===== config.mk =====
export PLATFORM = asap7
export DESIGN_NAME = counter_sw_ar_flat
export DESIGN_NICKNAME = d
export VERILOG_FILES = /design/src/rtl/counter_sw_ar_pkg.sv /design/src/rtl/counter_sw_ar_if.sv /design/src/rtl/counter_sw_ar_btn_repeat.sv /design/src/rtl/counter_sw_ar.sv /design/src/flat_wrapper.sv
export SDC_FILE = /design/constraint.sdc
export NUM_CORES = 1
export LEC_CHECK = 0
export ABC_AREA = 1
export BUFFER_PORTS_ARGS = -buffer_cell BUFx2_ASAP7_75t_R
export CAP_MARGIN = 20
export CORE_MARGIN = 1.2
export CORE_UTILIZATION = 60
export CORNER = BC
export DETAILED_ROUTE_END_ITERATION = 6
export PLACE_DENSITY = 0.81
export SLEW_MARGIN = 30
export SYNTH_ARGS = -nofsm -noshare
export SYNTH_HDL_FRONTEND = slang
export SYNTH_SLANG_ARGS = --single-unit

===== constraint.sdc =====
# times in ps, capacitances in fF
create_clock -name clk_i -period 280 [get_ports clk_i]
set_input_delay 14 -clock clk_i [delete_from_list [all_inputs] [get_ports clk_i]]
set_output_delay 14 -clock clk_i [all_outputs]
set_load 0.5 [all_outputs]

===== src/rtl/counter_sw_ar_pkg.sv =====
// Shared types and sizing helpers for the push-button up/down counter.
//   rep_state_e : per-button press / auto-repeat state
//   max3        : largest of three cycle counts
//   cnt_width   : bits needed for a counter running 0 .. n-1 (at least 1)
package counter_sw_pkg;

   typedef enum logic [1:0] {
      IDLE,
      DELAY,
      REPEAT_SLOW,
      REPEAT_FAST
   } rep_state_e;

   function automatic int unsigned max3(input int unsigned a,
                                        input int unsigned b,
                                        input int unsigned c);
      int unsigned m;
      m = a;
      if (b > m) m = b;
      if (c > m) m = c;
      return m;
   endfunction

   function automatic int unsigned cnt_width(input int unsigned n);
      return (n <= 2) ? 1 : $clog2(n);
   endfunction

endpackage


===== src/rtl/counter_sw_ar_if.sv =====
// Button/counter bundle between board-side logic and the counter.
//   switch_up_i / switch_down_i : raw active-low buttons (asynchronous)
//   mode_i                      : 0 saturate, 1 wrap
//   load_i / load_val_i         : single-cycle load strobe and value
//   counter_o, at_min_o, at_max_o, up_tick_o, down_tick_o : counter state
// slave is the counter side, master the side that drives the buttons.
interface counter_sw_ar_if #(
   parameter int unsigned WIDTH = 8
);
   logic             switch_up_i;
   logic             switch_down_i;
   logic             mode_i;
   logic             load_i;
   logic [WIDTH-1:0] load_val_i;
   logic [WIDTH-1:0] counter_o;
   logic             at_min_o;
   logic             at_max_o;
   logic             up_tick_o;
   logic             down_tick_o;

   modport master (
      output switch_up_i, switch_down_i, mode_i, load_i, load_val_i,
      input  counter_o, at_min_o, at_max_o, up_tick_o, down_tick_o
   );

   modport slave (
      input  switch_up_i, switch_down_i, mode_i, load_i, load_val_i,
      output counter_o, at_min_o, at_max_o, up_tick_o, down_tick_o
   );
endinterface


===== src/rtl/counter_sw_ar_btn_repeat.sv =====
// One push button: 2-FF synchroniser, debounce, press / auto-repeat FSM.
//   clk_i     : clock
//   reset_i   : synchronous reset, active high
//   switch_ni : raw button, active low, asynchronous
//   tick_o    : registered 1-cycle pulse per press / repeat event
module btn_repeat
   import counter_sw_pkg::*;
#(
   parameter int unsigned DEBOUNCE_CYCLES  = 500_000,
   parameter int unsigned REPEAT_DELAY     = 15_000_000,
   parameter int unsigned REPEAT_RATE      = 5_000_000,
   parameter int unsigned REPEAT_RATE_FAST = 1_000_000,
   parameter int unsigned FAST_AFTER       = 8
) (
   input  logic clk_i,
   input  logic reset_i,
   input  logic switch_ni,
   output logic tick_o
);

   localparam int unsigned DB_W  = cnt_width(DEBOUNCE_CYCLES);
   localparam int unsigned TMR_W = cnt_width(max3(REPEAT_DELAY, REPEAT_RATE, REPEAT_RATE_FAST));
   localparam int unsigned REP_W = cnt_width(FAST_AFTER);

   localparam logic [DB_W-1:0]  DB_LAST    = DB_W'(DEBOUNCE_CYCLES - 1);
   localparam logic [TMR_W-1:0] DELAY_LAST = TMR_W'(REPEAT_DELAY - 1);
   localparam logic [TMR_W-1:0] RATE_LAST  = TMR_W'(REPEAT_RATE - 1);
   localparam logic [TMR_W-1:0] FAST_LAST  = TMR_W'(REPEAT_RATE_FAST - 1);
   localparam logic [REP_W-1:0] REP_LAST   = REP_W'((FAST_AFTER > 0) ? FAST_AFTER - 1 : 0);

   logic [1:0]       sync_q;
   logic             db_q;
   logic [DB_W-1:0]  db_cnt_q;
   rep_state_e       state_q, state_d;
   logic [TMR_W-1:0] timer_q, timer_d;
   logic [REP_W-1:0] rep_q, rep_d;
   logic             tick_q, tick_d;

   // sync_q holds the inverted (active-high "pressed") level
   always_ff @(posedge clk_i) begin
      if (reset_i) begin
         sync_q   <= '0;
         db_q     <= 1'b0;
         db_cnt_q <= '0;
      end else begin
         sync_q <= {sync_q[0], ~switch_ni};
         if (sync_q[1] == db_q) begin
            db_cnt_q <= '0;
         end else if (db_cnt_q == DB_LAST) begin
            db_q     <= sync_q[1];
            db_cnt_q <= '0;
         end else begin
            db_cnt_q <= db_cnt_q + 1'b1;
         end
      end
   end

   always_ff @(posedge clk_i) begin
      if (reset_i) begin
         state_q <= IDLE;
         timer_q <= '0;
         rep_q   <= '0;
         tick_q  <= 1'b0;
      end else begin
         state_q <= state_d;
         timer_q <= timer_d;
         rep_q   <= rep_d;
         tick_q  <= tick_d;
      end
   end

   always_comb begin
      state_d = state_q;
      timer_d = timer_q;
      rep_d   = rep_q;
      tick_d  = 1'b0;
      if (!db_q) begin
         state_d = IDLE;
         timer_d = '0;
         rep_d   = '0;
      end else begin
         unique case (state_q)
            IDLE: begin
               tick_d  = 1'b1;
               state_d = DELAY;
               timer_d = '0;
            end
            DELAY: begin
               if (timer_q == DELAY_LAST) begin
                  tick_d  = 1'b1;
                  timer_d = '0;
                  rep_d   = '0;
                  state_d = (FAST_AFTER == 0) ? REPEAT_FAST : REPEAT_SLOW;
               end else begin
                  timer_d = timer_q + 1'b1;
               end
            end
            REPEAT_SLOW: begin
               if (timer_q == RATE_LAST) begin
                  tick_d  = 1'b1;
                  timer_d = '0;
                  rep_d   = rep_q + 1'b1;
                  if (rep_q == REP_LAST) state_d = REPEAT_FAST;
               end else begin
                  timer_d = timer_q + 1'b1;
               end
            end
            REPEAT_FAST: begin
               if (timer_q == FAST_LAST) begin
                  tick_d  = 1'b1;
                  timer_d = '0;
               end else begin
                  timer_d = timer_q + 1'b1;
               end
            end
            default: state_d = IDLE;
         endcase
      end
   end

   assign tick_o = tick_q;

endmodule


===== src/rtl/counter_sw_ar.sv =====
// Up/down counter driven by two debounced, auto-repeating push buttons.
//   clk_i   : clock
//   reset_i : synchronous reset, active high
//   bus     : counter_sw_ar_if.slave -- buttons, mode, load in; value,
//             bound flags and applied-tick pulses out
module counter_sw_ar
   import counter_sw_pkg::*;
#(
   parameter int unsigned WIDTH            = 8,
   parameter int unsigned STEP             = 1,
   parameter int unsigned MIN_VAL          = 0,
   parameter int unsigned MAX_VAL          = 255,
   parameter int unsigned RESET_VAL        = 0,
   parameter int unsigned DEBOUNCE_CYCLES  = 500_000,
   parameter int unsigned REPEAT_DELAY     = 15_000_000,
   parameter int unsigned REPEAT_RATE      = 5_000_000,
   parameter int unsigned REPEAT_RATE_FAST = 1_000_000,
   parameter int unsigned FAST_AFTER       = 8
) (
   input  logic           clk_i,
   input  logic           reset_i,
   counter_sw_ar_if.slave bus
);

   localparam int unsigned AW = WIDTH + 2;
   typedef logic signed [AW-1:0] sval_t;

   localparam sval_t STEP_S = sval_t'(STEP);
   localparam sval_t MIN_S  = sval_t'(MIN_VAL);
   localparam sval_t MAX_S  = sval_t'(MAX_VAL);
   localparam sval_t ONE_S  = sval_t'(1);
   localparam logic [WIDTH-1:0] MIN_U = WIDTH'(MIN_VAL);
   localparam logic [WIDTH-1:0] MAX_U = WIDTH'(MAX_VAL);
   localparam logic [WIDTH-1:0] RST_U = WIDTH'(RESET_VAL);

   logic             up_raw, dn_raw;
   logic             up_tick_q, dn_tick_q;
   logic [WIDTH-1:0] count_q;
   sval_t            cur_s, load_s, up_v, dn_v, up_w, dn_w, load_w;
   logic [WIDTH-1:0] up_next, dn_next, load_next;

   btn_repeat #(
      .DEBOUNCE_CYCLES (DEBOUNCE_CYCLES),
      .REPEAT_DELAY    (REPEAT_DELAY),
      .REPEAT_RATE     (REPEAT_RATE),
      .REPEAT_RATE_FAST(REPEAT_RATE_FAST),
      .FAST_AFTER      (FAST_AFTER)
   ) u_btn_up (
      .clk_i    (clk_i),
      .reset_i  (reset_i),
      .switch_ni(bus.switch_up_i),
      .tick_o   (up_raw)
   );

   btn_repeat #(
      .DEBOUNCE_CYCLES (DEBOUNCE_CYCLES),
      .REPEAT_DELAY    (REPEAT_DELAY),
      .REPEAT_RATE     (REPEAT_RATE),
      .REPEAT_RATE_FAST(REPEAT_RATE_FAST),
      .FAST_AFTER      (FAST_AFTER)
   ) u_btn_dn (
      .clk_i    (clk_i),
      .reset_i  (reset_i),
      .switch_ni(bus.switch_down_i),
      .tick_o   (dn_raw)
   );

   // Signed arithmetic two bits wider than the counter so neither c+STEP
   // nor c-STEP can overflow before the bound checks.
   always_comb begin
      cur_s  = sval_t'({2'b00, count_q});
      load_s = sval_t'({2'b00, bus.load_val_i});
      up_v   = cur_s + STEP_S;
      dn_v   = cur_s - STEP_S;

      up_w = up_v;
      if (up_v > MAX_S) up_w = bus.mode_i ? (MIN_S + (up_v - MAX_S - ONE_S)) : MAX_S;
      dn_w = dn_v;
      if (dn_v < MIN_S) dn_w = bus.mode_i ? (MAX_S - (MIN_S - dn_v - ONE_S)) : MIN_S;

      load_w = load_s;
      if (load_s < MIN_S)      load_w = MIN_S;
      else if (load_s > MAX_S) load_w = MAX_S;

      up_next   = WIDTH'(up_w);
      dn_next   = WIDTH'(dn_w);
      load_next = WIDTH'(load_w);
   end

   // The applied-tick register sits between the button FSMs and the counter:
   // simultaneous up/down or a concurrent load cancels the tick here, and the
   // counter takes the surviving tick one cycle later (a load then still wins).
   always_ff @(posedge clk_i) begin
      if (reset_i) begin
         count_q   <= RST_U;
         up_tick_q <= 1'b0;
         dn_tick_q <= 1'b0;
      end else begin
         up_tick_q <= up_raw & ~dn_raw & ~bus.load_i;
         dn_tick_q <= dn_raw & ~up_raw & ~bus.load_i;
         if (bus.load_i)     count_q <= load_next;
         else if (up_tick_q) count_q <= up_next;
         else if (dn_tick_q) count_q <= dn_next;
      end
   end

   assign bus.counter_o   = count_q;
   assign bus.at_min_o    = (count_q == MIN_U);
   assign bus.at_max_o    = (count_q == MAX_U);
   assign bus.up_tick_o   = up_tick_q;
   assign bus.down_tick_o = dn_tick_q;

endmodule


===== src/flat_wrapper.sv =====
// flat-port wrapper written by rule: the top's interface ports become plain ports
module counter_sw_ar_flat import counter_sw_pkg::*;
#(
   parameter int unsigned WIDTH            = 8,
   parameter int unsigned STEP             = 1,
   parameter int unsigned MIN_VAL          = 0,
   parameter int unsigned MAX_VAL          = 255,
   parameter int unsigned RESET_VAL        = 0,
   parameter int unsigned DEBOUNCE_CYCLES  = 500_000,
   parameter int unsigned REPEAT_DELAY     = 15_000_000,
   parameter int unsigned REPEAT_RATE      = 5_000_000,
   parameter int unsigned REPEAT_RATE_FAST = 1_000_000,
   parameter int unsigned FAST_AFTER       = 8
)
  (clk_i, reset_i, bus_switch_up_i, bus_switch_down_i, bus_mode_i, bus_load_i, bus_load_val_i, bus_counter_o, bus_at_min_o, bus_at_max_o, bus_up_tick_o, bus_down_tick_o);
  counter_sw_ar_if #(.WIDTH(WIDTH)) bus_i ();
  input  logic clk_i;
  input  logic reset_i;
  input wire logic [$bits(bus_i.switch_up_i)-1:0] bus_switch_up_i;
  input wire logic [$bits(bus_i.switch_down_i)-1:0] bus_switch_down_i;
  input wire logic [$bits(bus_i.mode_i)-1:0] bus_mode_i;
  input wire logic [$bits(bus_i.load_i)-1:0] bus_load_i;
  input wire logic [$bits(bus_i.load_val_i)-1:0] bus_load_val_i;
  output wire logic [$bits(bus_i.counter_o)-1:0] bus_counter_o;
  output wire logic [$bits(bus_i.at_min_o)-1:0] bus_at_min_o;
  output wire logic [$bits(bus_i.at_max_o)-1:0] bus_at_max_o;
  output wire logic [$bits(bus_i.up_tick_o)-1:0] bus_up_tick_o;
  output wire logic [$bits(bus_i.down_tick_o)-1:0] bus_down_tick_o;
  assign bus_i.switch_up_i = bus_switch_up_i;
  assign bus_i.switch_down_i = bus_switch_down_i;
  assign bus_i.mode_i = bus_mode_i;
  assign bus_i.load_i = bus_load_i;
  assign bus_i.load_val_i = bus_load_val_i;
  assign bus_counter_o = bus_i.counter_o;
  assign bus_at_min_o = bus_i.at_min_o;
  assign bus_at_max_o = bus_i.at_max_o;
  assign bus_up_tick_o = bus_i.up_tick_o;
  assign bus_down_tick_o = bus_i.down_tick_o;
  counter_sw_ar #(.WIDTH(WIDTH), .STEP(STEP), .MIN_VAL(MIN_VAL), .MAX_VAL(MAX_VAL), .RESET_VAL(RESET_VAL), .DEBOUNCE_CYCLES(DEBOUNCE_CYCLES), .REPEAT_DELAY(REPEAT_DELAY), .REPEAT_RATE(REPEAT_RATE), .REPEAT_RATE_FAST(REPEAT_RATE_FAST), .FAST_AFTER(FAST_AFTER)) u_core (.clk_i(clk_i), .reset_i(reset_i), .bus(bus_i));
endmodule

==> impl_metrics.yaml, run 1 <==
placed_design:
  place_area_sq_um: 110
  dp_hpwl_microns: 1190
  gp_congestion: 0.574
  port-buffer-count: 25
layout:
  stdcell_area_sq_um: 118
  finalNetCount: 961
  drive_gt1_frac: 0.239
  final_util: 0.686
  antenna_cells: 0
  syn2layout_area_growth_pct: 10.2
  final_common_cell: "NOR2x1"
  final_cell_mix: "158 x NOR2x1, 126 x INVx1, 121 x NAND2x1"
sta:
  clock_skew_ps: 3.73
  slew_headroom: 0.654
  fmax_mhz: 3960
  setup-tns-final_ps: 0
  period_share: 0.903
  finalHoldViolCount: 0
  setup_viol: 0
  rsz0062_at_grt: "no"
  period_minus_slack_ps: 253
  worst_pin_slew_ps: 111
  drv_slew: 0
floorplan:
  fp.coreArea_sq_um: 172
  fp.dieArea_sq_um: 249
  chipWidth_microns: 15.8
  ios: 26
  dieHeight_microns: 15.8
  rows: 48
  initial_core_util: 0.623
power_and_ir_drop:
  cellLeakagePower_nw: 71.4
  total_power_mw: 1.61
  power.density_mw_per_mm2: 13700
  irDropWorstVdd_v: 0.00472
yosys:
  netlist_area_sq_um: 107
  synth.distinct_cells: 32
  synth_top_area_cell: "DFFHQNx1"
  yosys_warnings: 1
  syn_inst: 892
  synth.area.top_cells: "DFFHQNx1 31%, NOR2x1 13%, NAND2x1 9.9%"
  syn_nets: 906
  synthArstFlopShare: 0
  synth_top_flop_cell: "DFFHQNx1"
  synth.top_cell.area_share: 0.310
  ys_seq_area_frac: 0.310
  synth_seq_cells: 114
  syn_avg_cell_area_sq_um: 0.120
global_route:
  grtUsageTotal: 0.0829
  grt_pass1_wl_microns: 2740
  grt_start_max_net_pins: 18
  grt_pass1_vias: 6296
  grt_overflow_total: 0
cts:
  cts_hold_buf: 30
  htree_levels: 4
  clock_latency_ps: 61
  clockBufferDepth: 2
  clock-sinks: 114
  cts_made_buffers: 17
  cts_tree: "built"
  clockRootBuffer: "BUFx4"
  cts_setup_buffers: 0
  clkTransAtPathRegs_ps: 10
  cts.repair.resized: 0
run_status:
  outcome: "finished clean"
worst_setup_path:
  r2r_slack_ps: 38
  r2r_cells: 9
  endpoint_kind: "output pin"
  r2r_end: "u_core.bus.counter_o[0]"
  path_max_fanout: 7
  rr_startpoint: "u_core.bus.counter_o[0]"
  critPathArrivalTime_ps: 239
  critPathLaunchType: "flip-flop"
  worstSetupPathType: "flip-flop to output pin"
  required_ps: 266
route:
  vias_per_cell: 6.37
  vias: 6717
  drcViolationCount: 0
  wirelength_microns: 1600
  drtPass1Iterations: 4
  drtIter0Drc: 122
  avgRoutedWirePerCell_microns: 1.51
  ant_nets: 0
hold_path:
  hold_path_depth: 6
  worstHoldStart: "reset_i"
  hold_class: "input pin to flip-flop"
  min_to: "u_core.u_btn_up.state_q[0]"
run:
  cap_violations: 0
## worst max-delay path: stages (launching register included)
cell and delay [ps]:
DFFHQNx1 51, NOR2x1 25, NAND2x1 38, NOR2x1 15
NAND2x1 16, NOR2x1 14, BUFx2 17
## report_power, final
group / total (mW) / switching [mW] / internal (mW) / leakage, nW
Sequential: 0.629 / 0.00759 / 0.621 / 18.8
Clock: 0.902 / 0.270 / 0.632 / 6.15
Combinational: 0.0826 / 0.0399 / 0.0427 / 46.5
## how the worst max path moves through the flow
stage | to | slack [ps] | cells past startpoint | startpoint
final | bus_at_max_o | 27 | 6 | u_core.bus.counter_o[0]
after global routing | bus_at_max_o | 16 | 6 | u_core.bus.counter_o[0]
after CTS | bus_at_max_o | 28 | 6 | u_core.bus.counter_o[0]
after detailed placement | u_core.u_btn_up.timer_q[7] | 55 | 8 | u_core.u_btn_up.timer_q[11]
after global placement | u_core.u_btn_up.timer_q[5] | 58 | 8 | u_core.u_btn_up.timer_q[13]
after floorplan | u_core.u_btn_up.timer_q[11] | 72 | 9 | u_core.u_btn_up.timer_q[18]
## cell type report
cell class              count  area [sq um]
clock buffers              28          6.24
clock inverters             2         0.175
fillers                   928          54.0
inverters                 131          5.80
multi-input cells         625          65.6
flip-flops and latches    114          33.2
well taps                  96          2.80
repair buffers             58          4.27
## through the flow
| step | worst slack [ps] | instances | hold WS (ps) |
|---|---|---|---|
| 2_1_floorplan | 72.2 | 892 | 10.4 |
| 3_3_place_gp | 57.6 | 994 | 24.3 |
| 3_5_place_dp | 54.6 | 994 | 24.5 |
| 4_1_cts | 27.7 | 1054 | 1.20 |
| 5_1_grt | 16.1 | 1054 | 0.830 |
| 6_report | 27.2 | 1054 | 2.75 |
## synthesized netlist by cell type, types with 13 or more instances
cell type / n
NOR2x2: 13
NAND2x1: 121
AND3x1: 39
NOR2x1: 158
NAND3x1: 24
AO21x1: 28
AOI21x1: 40
OA21x2: 19
XOR2x2: 35
AND2x2: 35
OAI21x1: 39
INVx1: 126
DFFHQNx1: 114
AND4x1: 14
## logic make-up after synthesis
family | after synthesis | synth area share
and+or+nand+nor | 455 | 0.420
buffers and inverters | 153 | 0.0783
AOI/OAI and AO/OA | 128 | 0.129
DFF | 114 | 0.310
xor gates and xnor gates | 42 | 0.0628
## layer usage
layer	global-route usage	vias up	routed length (microns)
M1	-	2909	-
M2	0.196	3527	689
M3	0.162	249	758
M4	0.0220	32	115
M5	0.0227	0	31
M6	0	0	0
M7	0	-	0
## registers in the layout, indices dropped and copies added, names as in the netlist
signal and cells:
u_core.bus.counter_o 8, u_core.bus.down_tick_o 1, u_core.bus.up_tick_o 1, u_core.u_btn_dn.db_cnt_q 19, u_core.u_btn_dn.db_q 1, u_core.u_btn_dn.rep_q 3, u_core.u_btn_dn.state_q 2, u_core.u_btn_dn.sync_q 2
u_core.u_btn_dn.tick_o 1, u_core.u_btn_dn.timer_q 24, u_core.u_btn_up.db_cnt_q 19, u_core.u_btn_up.db_q 1, u_core.u_btn_up.rep_q 3, u_core.u_btn_up.state_q 2, u_core.u_btn_up.sync_q 2, u_core.u_btn_up.tick_o 1
u_core.u_btn_up.timer_q 24
No activity file was read; power rests on OpenSTA's default activity.
==> run 2, diff against run 1 <==
--- a/config.mk
+++ b/config.mk
@@ -8,11 +8,13 @@
 export ABC_AREA = 1
 export BUFFER_PORTS_ARGS = -buffer_cell BUFx2_ASAP7_75t_R
 export CAP_MARGIN = 20
+export CELL_PAD_IN_SITES_DETAIL_PLACEMENT = 0
+export CELL_PAD_IN_SITES_GLOBAL_PLACEMENT = 2
 export CORE_MARGIN = 1.2
-export CORE_UTILIZATION = 60
+export CORE_UTILIZATION = 41
 export CORNER = BC
 export DETAILED_ROUTE_END_ITERATION = 6
-export PLACE_DENSITY = 0.81
+export PLACE_DENSITY = 0.83
 export SLEW_MARGIN = 30
 export SYNTH_ARGS = -nofsm -noshare
 export SYNTH_HDL_FRONTEND = slang
==> run 2 against run 1 <==
Clock skew rose by 1.4 ps. Sequential power barely moved. Sequential share of layout area fell by 0.22 points. Die area rose by 39%. Worst setup slack got worse by 0.38 ps. Clock power rose by 2%. Count of clock-buffer cells in the layout fell by 1. Fmax fell by 0.15%. Utilization fell by 22 points. Worst hold slack improved by 0.17 ps. Non-clock buffer count rose by 1. Power rose by 1.2%. Critical endpoint unchanged.
==> impl_metrics.yaml, run 2 (synthesis gave the netlist of run 1 again) <==
run_status:
  outcome: "finished clean"
sta:
  setup_viol: 0
  rsz0062_at_grt: "no"
  period_minus_slack_ps: 253
  slew_headroom: 0.656
  setup-tns-final_ps: 0
  drv_slew: 0
  period_share: 0.904
  finalHoldViolCount: 0
  worst_pin_slew_ps: 110
  clock_skew_ps: 5.17
  fmax_mhz: 3950
layout:
  stdcell_area_sq_um: 119
  drive_gt1_frac: 0.241
  reg.largest.list: "u_core.u_btn_dn.timer_q (24), u_core.u_btn_up.timer_q (24)"
  antenna_cells: 0
  finalNetCount: 962
  final_cell_mix: "158 x NOR2x1, 126 x INVx1, 121 x NAND2x1"
  fill_cells: 1344
  final_common_cell: "NOR2x1"
  syn2layout_area_growth_pct: 11.0
floorplan:
  fp.dieArea_sq_um: 345
  fp.coreArea_sq_um: 256
  chipWidth_microns: 18.6
  dieHeight_microns: 18.6
  initial_core_util: 0.418
  ios: 26
  rows: 59
placed_design:
  dp_hpwl_microns: 1270
  port-buffer-count: 25
  place_area_sq_um: 110
  gp_congestion: 0.557
worst_setup_path:
  critPathArrivalTime_ps: 239
  r2r_end: "u_core.bus.counter_o[7]"
  slowest_delay_ps: 52
  required_ps: 266
  r2r_cells: 12
  critPathLaunchType: "flip-flop"
  crit_top_cell: "NOR2x1"
  endpoint_kind: "output pin"
  rr_startpoint: "u_core.bus.counter_o[0]"
  crit_chain: "NOR2x1 -> NAND2x1 -> BUFx3 -> NOR2x1 -> NAND2x1 -> NOR2x1 -> BUFx2"
  r2r_slack_ps: 45
  path_max_fanout: 6
  slowest_stage: "DFFHQNx1"
  worstSetupPathType: "flip-flop to output pin"
cts:
  clockBufferDepth: 2
  cts_tree: "built"
  clkTransAtPathRegs_ps: 11
  cts_setup_buffers: 0
  clock_latency_ps: 63
  cts_hold_buf: 31
  htree_levels: 4
  clockRootBuffer: "BUFx4"
  cts.repair.resized: 0
  clock-sinks: 114
  cts_made_buffers: 17
power_and_ir_drop:
  switching_share: 0.208
  seq_power_share: 0.385
  clockPowerShare: 0.564
  power.net_switching_mw: 0.340
  cellLeakagePower_nw: 71.8
  power.density_mw_per_mm2: 13700
  intPower_mw: 1.29
  p_comb_frac: 0.051
  irDropWorstVdd_v: 0.00699
global_route:
  grt_overflow_total: 0
  grt_start_max_net_pins: 25
  grt_pass1_wl_microns: 2870
  grt_pass1_vias: 6201
  grtUsageTotal: 0.0623
hold_path:
  worstHoldStart: "reset_i"
  hold_class: "input pin to flip-flop"
  min_to: "u_core.u_btn_up.state_q[0]"
  hold_path_depth: 6
route:
  avgRoutedWirePerCell_microns: 1.57
  drtIter0Drc: 82
  ant_nets: 0
  drtPass1Iterations: 4
  drcViolationCount: 0
  vias: 6599
  wirelength_microns: 1700
  vias_per_cell: 6.12
run:
  cap_violations: 0
run 2: cell types whose count changed in the layout (fill, tap and decap cells not counted), sizes merged:
cell / change
INV: +3
run 2: stage by stage:
stage	worst slack (ps)	total power, mW	std cells	utilization	hold WS, ps
6_report	26.9	1.63	1079	0.465	2.92
3_5_place_dp	52.1	0.720	1016	0.430	24.7
5_1_grt	14.3	1.67	1079	0.465	1.42
4_1_cts	24.0	1.65	1079	0.465	0.694
3_3_place_gp	53.5	0.721	1016	0.430	25.3
2_1_floorplan	72.2	0.707	892	-	10.4
run 2: layout make-up:
type,count,area [sq um],share of cell area
Inverter,131,5.80,0.0487
Clock buffer,27,6.08,0.0511
Sequential cell,114,33.2,0.279
Multi-Input combinational cell,625,65.6,0.551
Tap cell,118,3.44,0.0289
Timing Repair Buffer,59,4.40,0.0370
Clock inverter,5,0.496,0.00416
run 2: power by group through the flow:
stage	combinational (mW)	clock [mW]	sequential (mW)
floorplan	0.0635	0	0.644
global placement	0.0734	0	0.647
detailed placement	0.0730	0	0.647
CTS	0.0833	0.934	0.629
global route	0.0872	0.954	0.628
finish	0.0833	0.921	0.628
run 2: worst max-delay path by stage:
stage / endpoint / startpoint
floorplan: u_core.u_btn_up.timer_q[11] / u_core.u_btn_up.timer_q[18]
global placement: u_core.u_btn_dn.db_cnt_q[16] / u_core.u_btn_dn.db_cnt_q[0]
detailed placement: u_core.u_btn_up.timer_q[7] / u_core.u_btn_up.timer_q[18]
CTS: bus_at_max_o / u_core.bus.counter_o[0]
global route: bus_at_max_o / u_core.bus.counter_o[0]
finish: bus_at_max_o / u_core.bus.counter_o[0]
run 2: critical path, delay by kind of cell (launching register included):
family,cells,cell delay (ps)
simple gates,5,84
flops,1,52
buf+inv,2,40
run 2: metal layers:
metal,global-route usage,wire length (microns),up-vias
M5,0.0154,25,0
M2,0.157,827,3516
M1,-,-,2913
M7,0,0,-
M6,0,0,0
M4,0.0162,77,26
M3,0.116,768,144
==> run 3, diff against run 2 <==
--- a/config.mk
+++ b/config.mk
@@ -11,11 +11,14 @@
 export CELL_PAD_IN_SITES_DETAIL_PLACEMENT = 0
 export CELL_PAD_IN_SITES_GLOBAL_PLACEMENT = 2
 export CORE_MARGIN = 1.2
-export CORE_UTILIZATION = 41
+export CORE_UTILIZATION = 42
 export CORNER = BC
 export DETAILED_ROUTE_END_ITERATION = 6
 export PLACE_DENSITY = 0.83
+export REMOVE_ABC_BUFFERS = 1
 export SLEW_MARGIN = 30
 export SYNTH_ARGS = -nofsm -noshare
 export SYNTH_HDL_FRONTEND = slang
+export SYNTH_HIERARCHICAL = 1
+export SYNTH_MINIMUM_KEEP_SIZE = 0
 export SYNTH_SLANG_ARGS = --single-unit
==> run 3 against run 2 <==
Fmax is 4.9% higher. Routed wire length is 4.4% lower. Design area is 1.0% higher. Clock skew is 0.71 ps lower. Synthesized cell count is 3.6% lower. Worst hold slack better by 0.94 ps. Worst setup slack better by 12 ps. Highest routed layer unchanged. Utilization is 0.63 points higher. Via count is 2.3% lower. Non-clock buffer count is 12 higher. Area after synthesis is 1.6% higher. Sequential share of layout area is 0.28 points lower.
==> impl_metrics.yaml, run 3 <==
run_status:
  outcome: "finished clean"
worst_setup_path:
  crit_chain: "NOR2x1 -> NAND2x1 -> NOR2x1 -> NAND2x2 -> OAI21x1 -> NAND2x2 -> OAI21x1 -> BUFx6f -> NOR2x1"
  worstSetupPathType: "flip-flop to flip-flop"
  required_ps: 331
  r2r_slack_ps: 39
  path_max_fanout: 10
  cp_num_cells: 9
  r2r_cells: 9
  rr_startpoint: "u_core/u_btn_dn/timer_q[9]"
  critPathLaunchType: "flip-flop"
  critPathArrivalTime_ps: 292
  r2r_end: "u_core/u_btn_dn/timer_q[21]"
  crit_top_cell: "NOR2x1"
  crit_family: "simple AND/OR/NAND/NOR gates"
  timing.critical_path.to: "u_core/u_btn_dn/timer_q[21]"
  crit_path_start: "u_core/u_btn_dn/timer_q[9]"
  endpoint_kind: "flip-flop"
  slowest_stage: "DFFHQNx1"
  slowest_delay_ps: 56
  cp_num_buf_inv: 1
cts:
  cts.repair.resized: 0
  cts_made_buffers: 17
  htree_levels: 4
  cts_tree: "built"
  cts_hold_buf: 41
  clockRootBuffer: "BUFx4"
  clock_latency_ps: 62
  cts_setup_buffers: 0
  clock-sinks: 114
  clockBufferDepth: 2
  clkTransAtPathRegs_ps: 11
route:
  wirelength_microns: 1620
  drtPass1Iterations: 4
  drcViolationCount: 0
  vias: 6444
  drtIter0Drc: 106
  ant_nets: 0
  vias_per_cell: 6.11
  avgRoutedWirePerCell_microns: 1.54
yosys:
  synthArstFlopShare: 0
  netlist_area_sq_um: 109
  synth.area.top_cells: "DFFHQNx1 31%, NAND2x1 8.7%, NOR2x1 7.9%"
  synth_top_flop_cell: "DFFHQNx1"
  yosysMostFrequentCell: "INVx1"
  synth.distinct_cells: 30
  syn_inst: 860
  synth_top_area_cell: "DFFHQNx1"
  synth_common_cells: "125 x INVx1, 114 x DFFHQNx1, 108 x NAND2x1, 99 x NOR2x1, 56 x NOR2x2"
  syn_avg_cell_area_sq_um: 0.127
  synth.top_cell.area_share: 0.305
  yosys_warnings: 35
  ys_seq_area_frac: 0.305
  synth_seq_cells: 114
sta:
  drv_slew: 0
  setup-tns-final_ps: 0
  rsz0062_at_grt: "no"
  setup_viol: 0
  fmax_mhz: 4140
  period_share: 0.862
  worst_pin_slew_ps: 105
  period_minus_slack_ps: 241
  clock_skew_ps: 4.46
  finalHoldViolCount: 0
  slew_headroom: 0.672
floorplan:
  ios: 26
  fp.dieArea_sq_um: 342
  initial_core_util: 0.426
  chipWidth_microns: 18.5
  fp.coreArea_sq_um: 255
  rows: 59
  dieHeight_microns: 18.5
power_and_ir_drop:
  power.density_mw_per_mm2: 13200
  irDropWorstVdd_v: 0.00611
  cellLeakagePower_nw: 70.9
layout:
  finalNetCount: 937
  syn2layout_area_growth_pct: 10.4
  reg.largest.list: "u_core/u_btn_dn/timer_q (24), u_core/u_btn_up/timer_q (24)"
  antenna_cells: 0
  final_util: 0.471
  regArea_sq_um: 33.2
  final_common_cell: "INVx1"
  drive_gt1_frac: 0.290
  final_cell_mix: "125 x INVx1, 114 x DFFHQNx1, 108 x NAND2x1"
  fill_cells: 1349
  multi_input_area_sq_um: 65.9
hold_path:
  worstHoldStart: "bus_load_i"
  hold_class: "input pin to flip-flop"
run:
  cap_violations: 0
global_route:
  grt_overflow_total: 0
  grt_pass1_wl_microns: 2780
  grt_pass1_vias: 6223
  grtUsageTotal: 0.0604
  grt_start_max_net_pins: 25
placed_design:
  dp_hpwl_microns: 1220
  gp_congestion: 0.538
  port-buffer-count: 25
run 3: cell types whose count changed after synthesis, sizes merged, moves of 7 or more:
| cell | change |
|---|---|
| AND2 | -19 |
| AO21 | -22 |
| AOI21 | -7 |
| NAND2 | -11 |
| NAND3 | +12 |
| NOR2 | -16 |
| NOR3 | +8 |
| OA21 | -8 |
run 3: area by class of cell:
cell class / count / area share
repair buffers: 71 / 0.0451
clock buffers: 29 / 0.0487
multi-input cells: 582 / 0.548
clock inverters: 3 / 0.00206
inverters: 137 / 0.0516
well taps: 118 / 0.0286
flip-flops and latches: 114 / 0.276
run 3: per-stage QoR:
stage	std cells	cell area [sq um]	setup WS [ps]	total power, mW	hold slack, ps
floorplan	833	105	-28.4	0.705	8.73
global placement	981	111	40.3	0.724	24.3
detailed placement	981	111	39.2	0.724	24.0
CTS	1054	120	37.9	1.59	1.82
global route	1054	120	29.6	1.62	3.88
finish	1054	120	38.6	1.58	3.85
run 3: how the worst min path moves through the flow:
stage | slack, ps | to | depth (start not counted)
2_1_floorplan | 9 | u_core/bus.counter_o[0] | 1
3_3_place_gp | 24 | u_core/u_btn_up/sync_q[0] | 2
3_5_place_dp | 24 | u_core/u_btn_up/sync_q[0] | 2
4_1_cts | 2 | u_core/bus.down_tick_o | 4
5_1_grt | 4 | u_core/bus.up_tick_o | 4
6_report | 4 | u_core/bus.down_tick_o | 4
run 3: where the power goes:
part / total [mW] / internal, mW / switching (mW)
registers: 0.629 / 0.621 / 0.00818
clock network: 0.863 / 0.587 / 0.276
logic: 0.0897 / 0.0446 / 0.0450
run 3: routing by layer:
metal	track usage	wire (microns)	vias up
M6	0	0	0
M3	0.116	770	113
M5	0.0177	40	0
M7	0	0	-
M1	-	-	2826
M2	0.148	764	3472
M4	0.0135	48	33
run 3: logic make-up (layout without fill, tap and decap cells):
logic type | after synthesis | in the layout | synth area share
AO/OA/AOI/OAI | 101 | 101 | 0.107
XOR/XNOR | 49 | 49 | 0.0721
buffers and inverters | 164 | 240 | 0.0905
flip-flops | 114 | 114 | 0.305
AND/OR/NAND/NOR | 432 | 432 | 0.425
run 3: worst reg2reg max path, stage by stage (launching register included):
cell and delay [ps]:
DFFHQNx1 56, NOR2x1 25, NAND2x1 16, NOR2x1 15
NAND2x2 10, OAI21x1 16, NAND2x2 18, OAI21x1 28
BUFx6f 31, NOR2x1 17
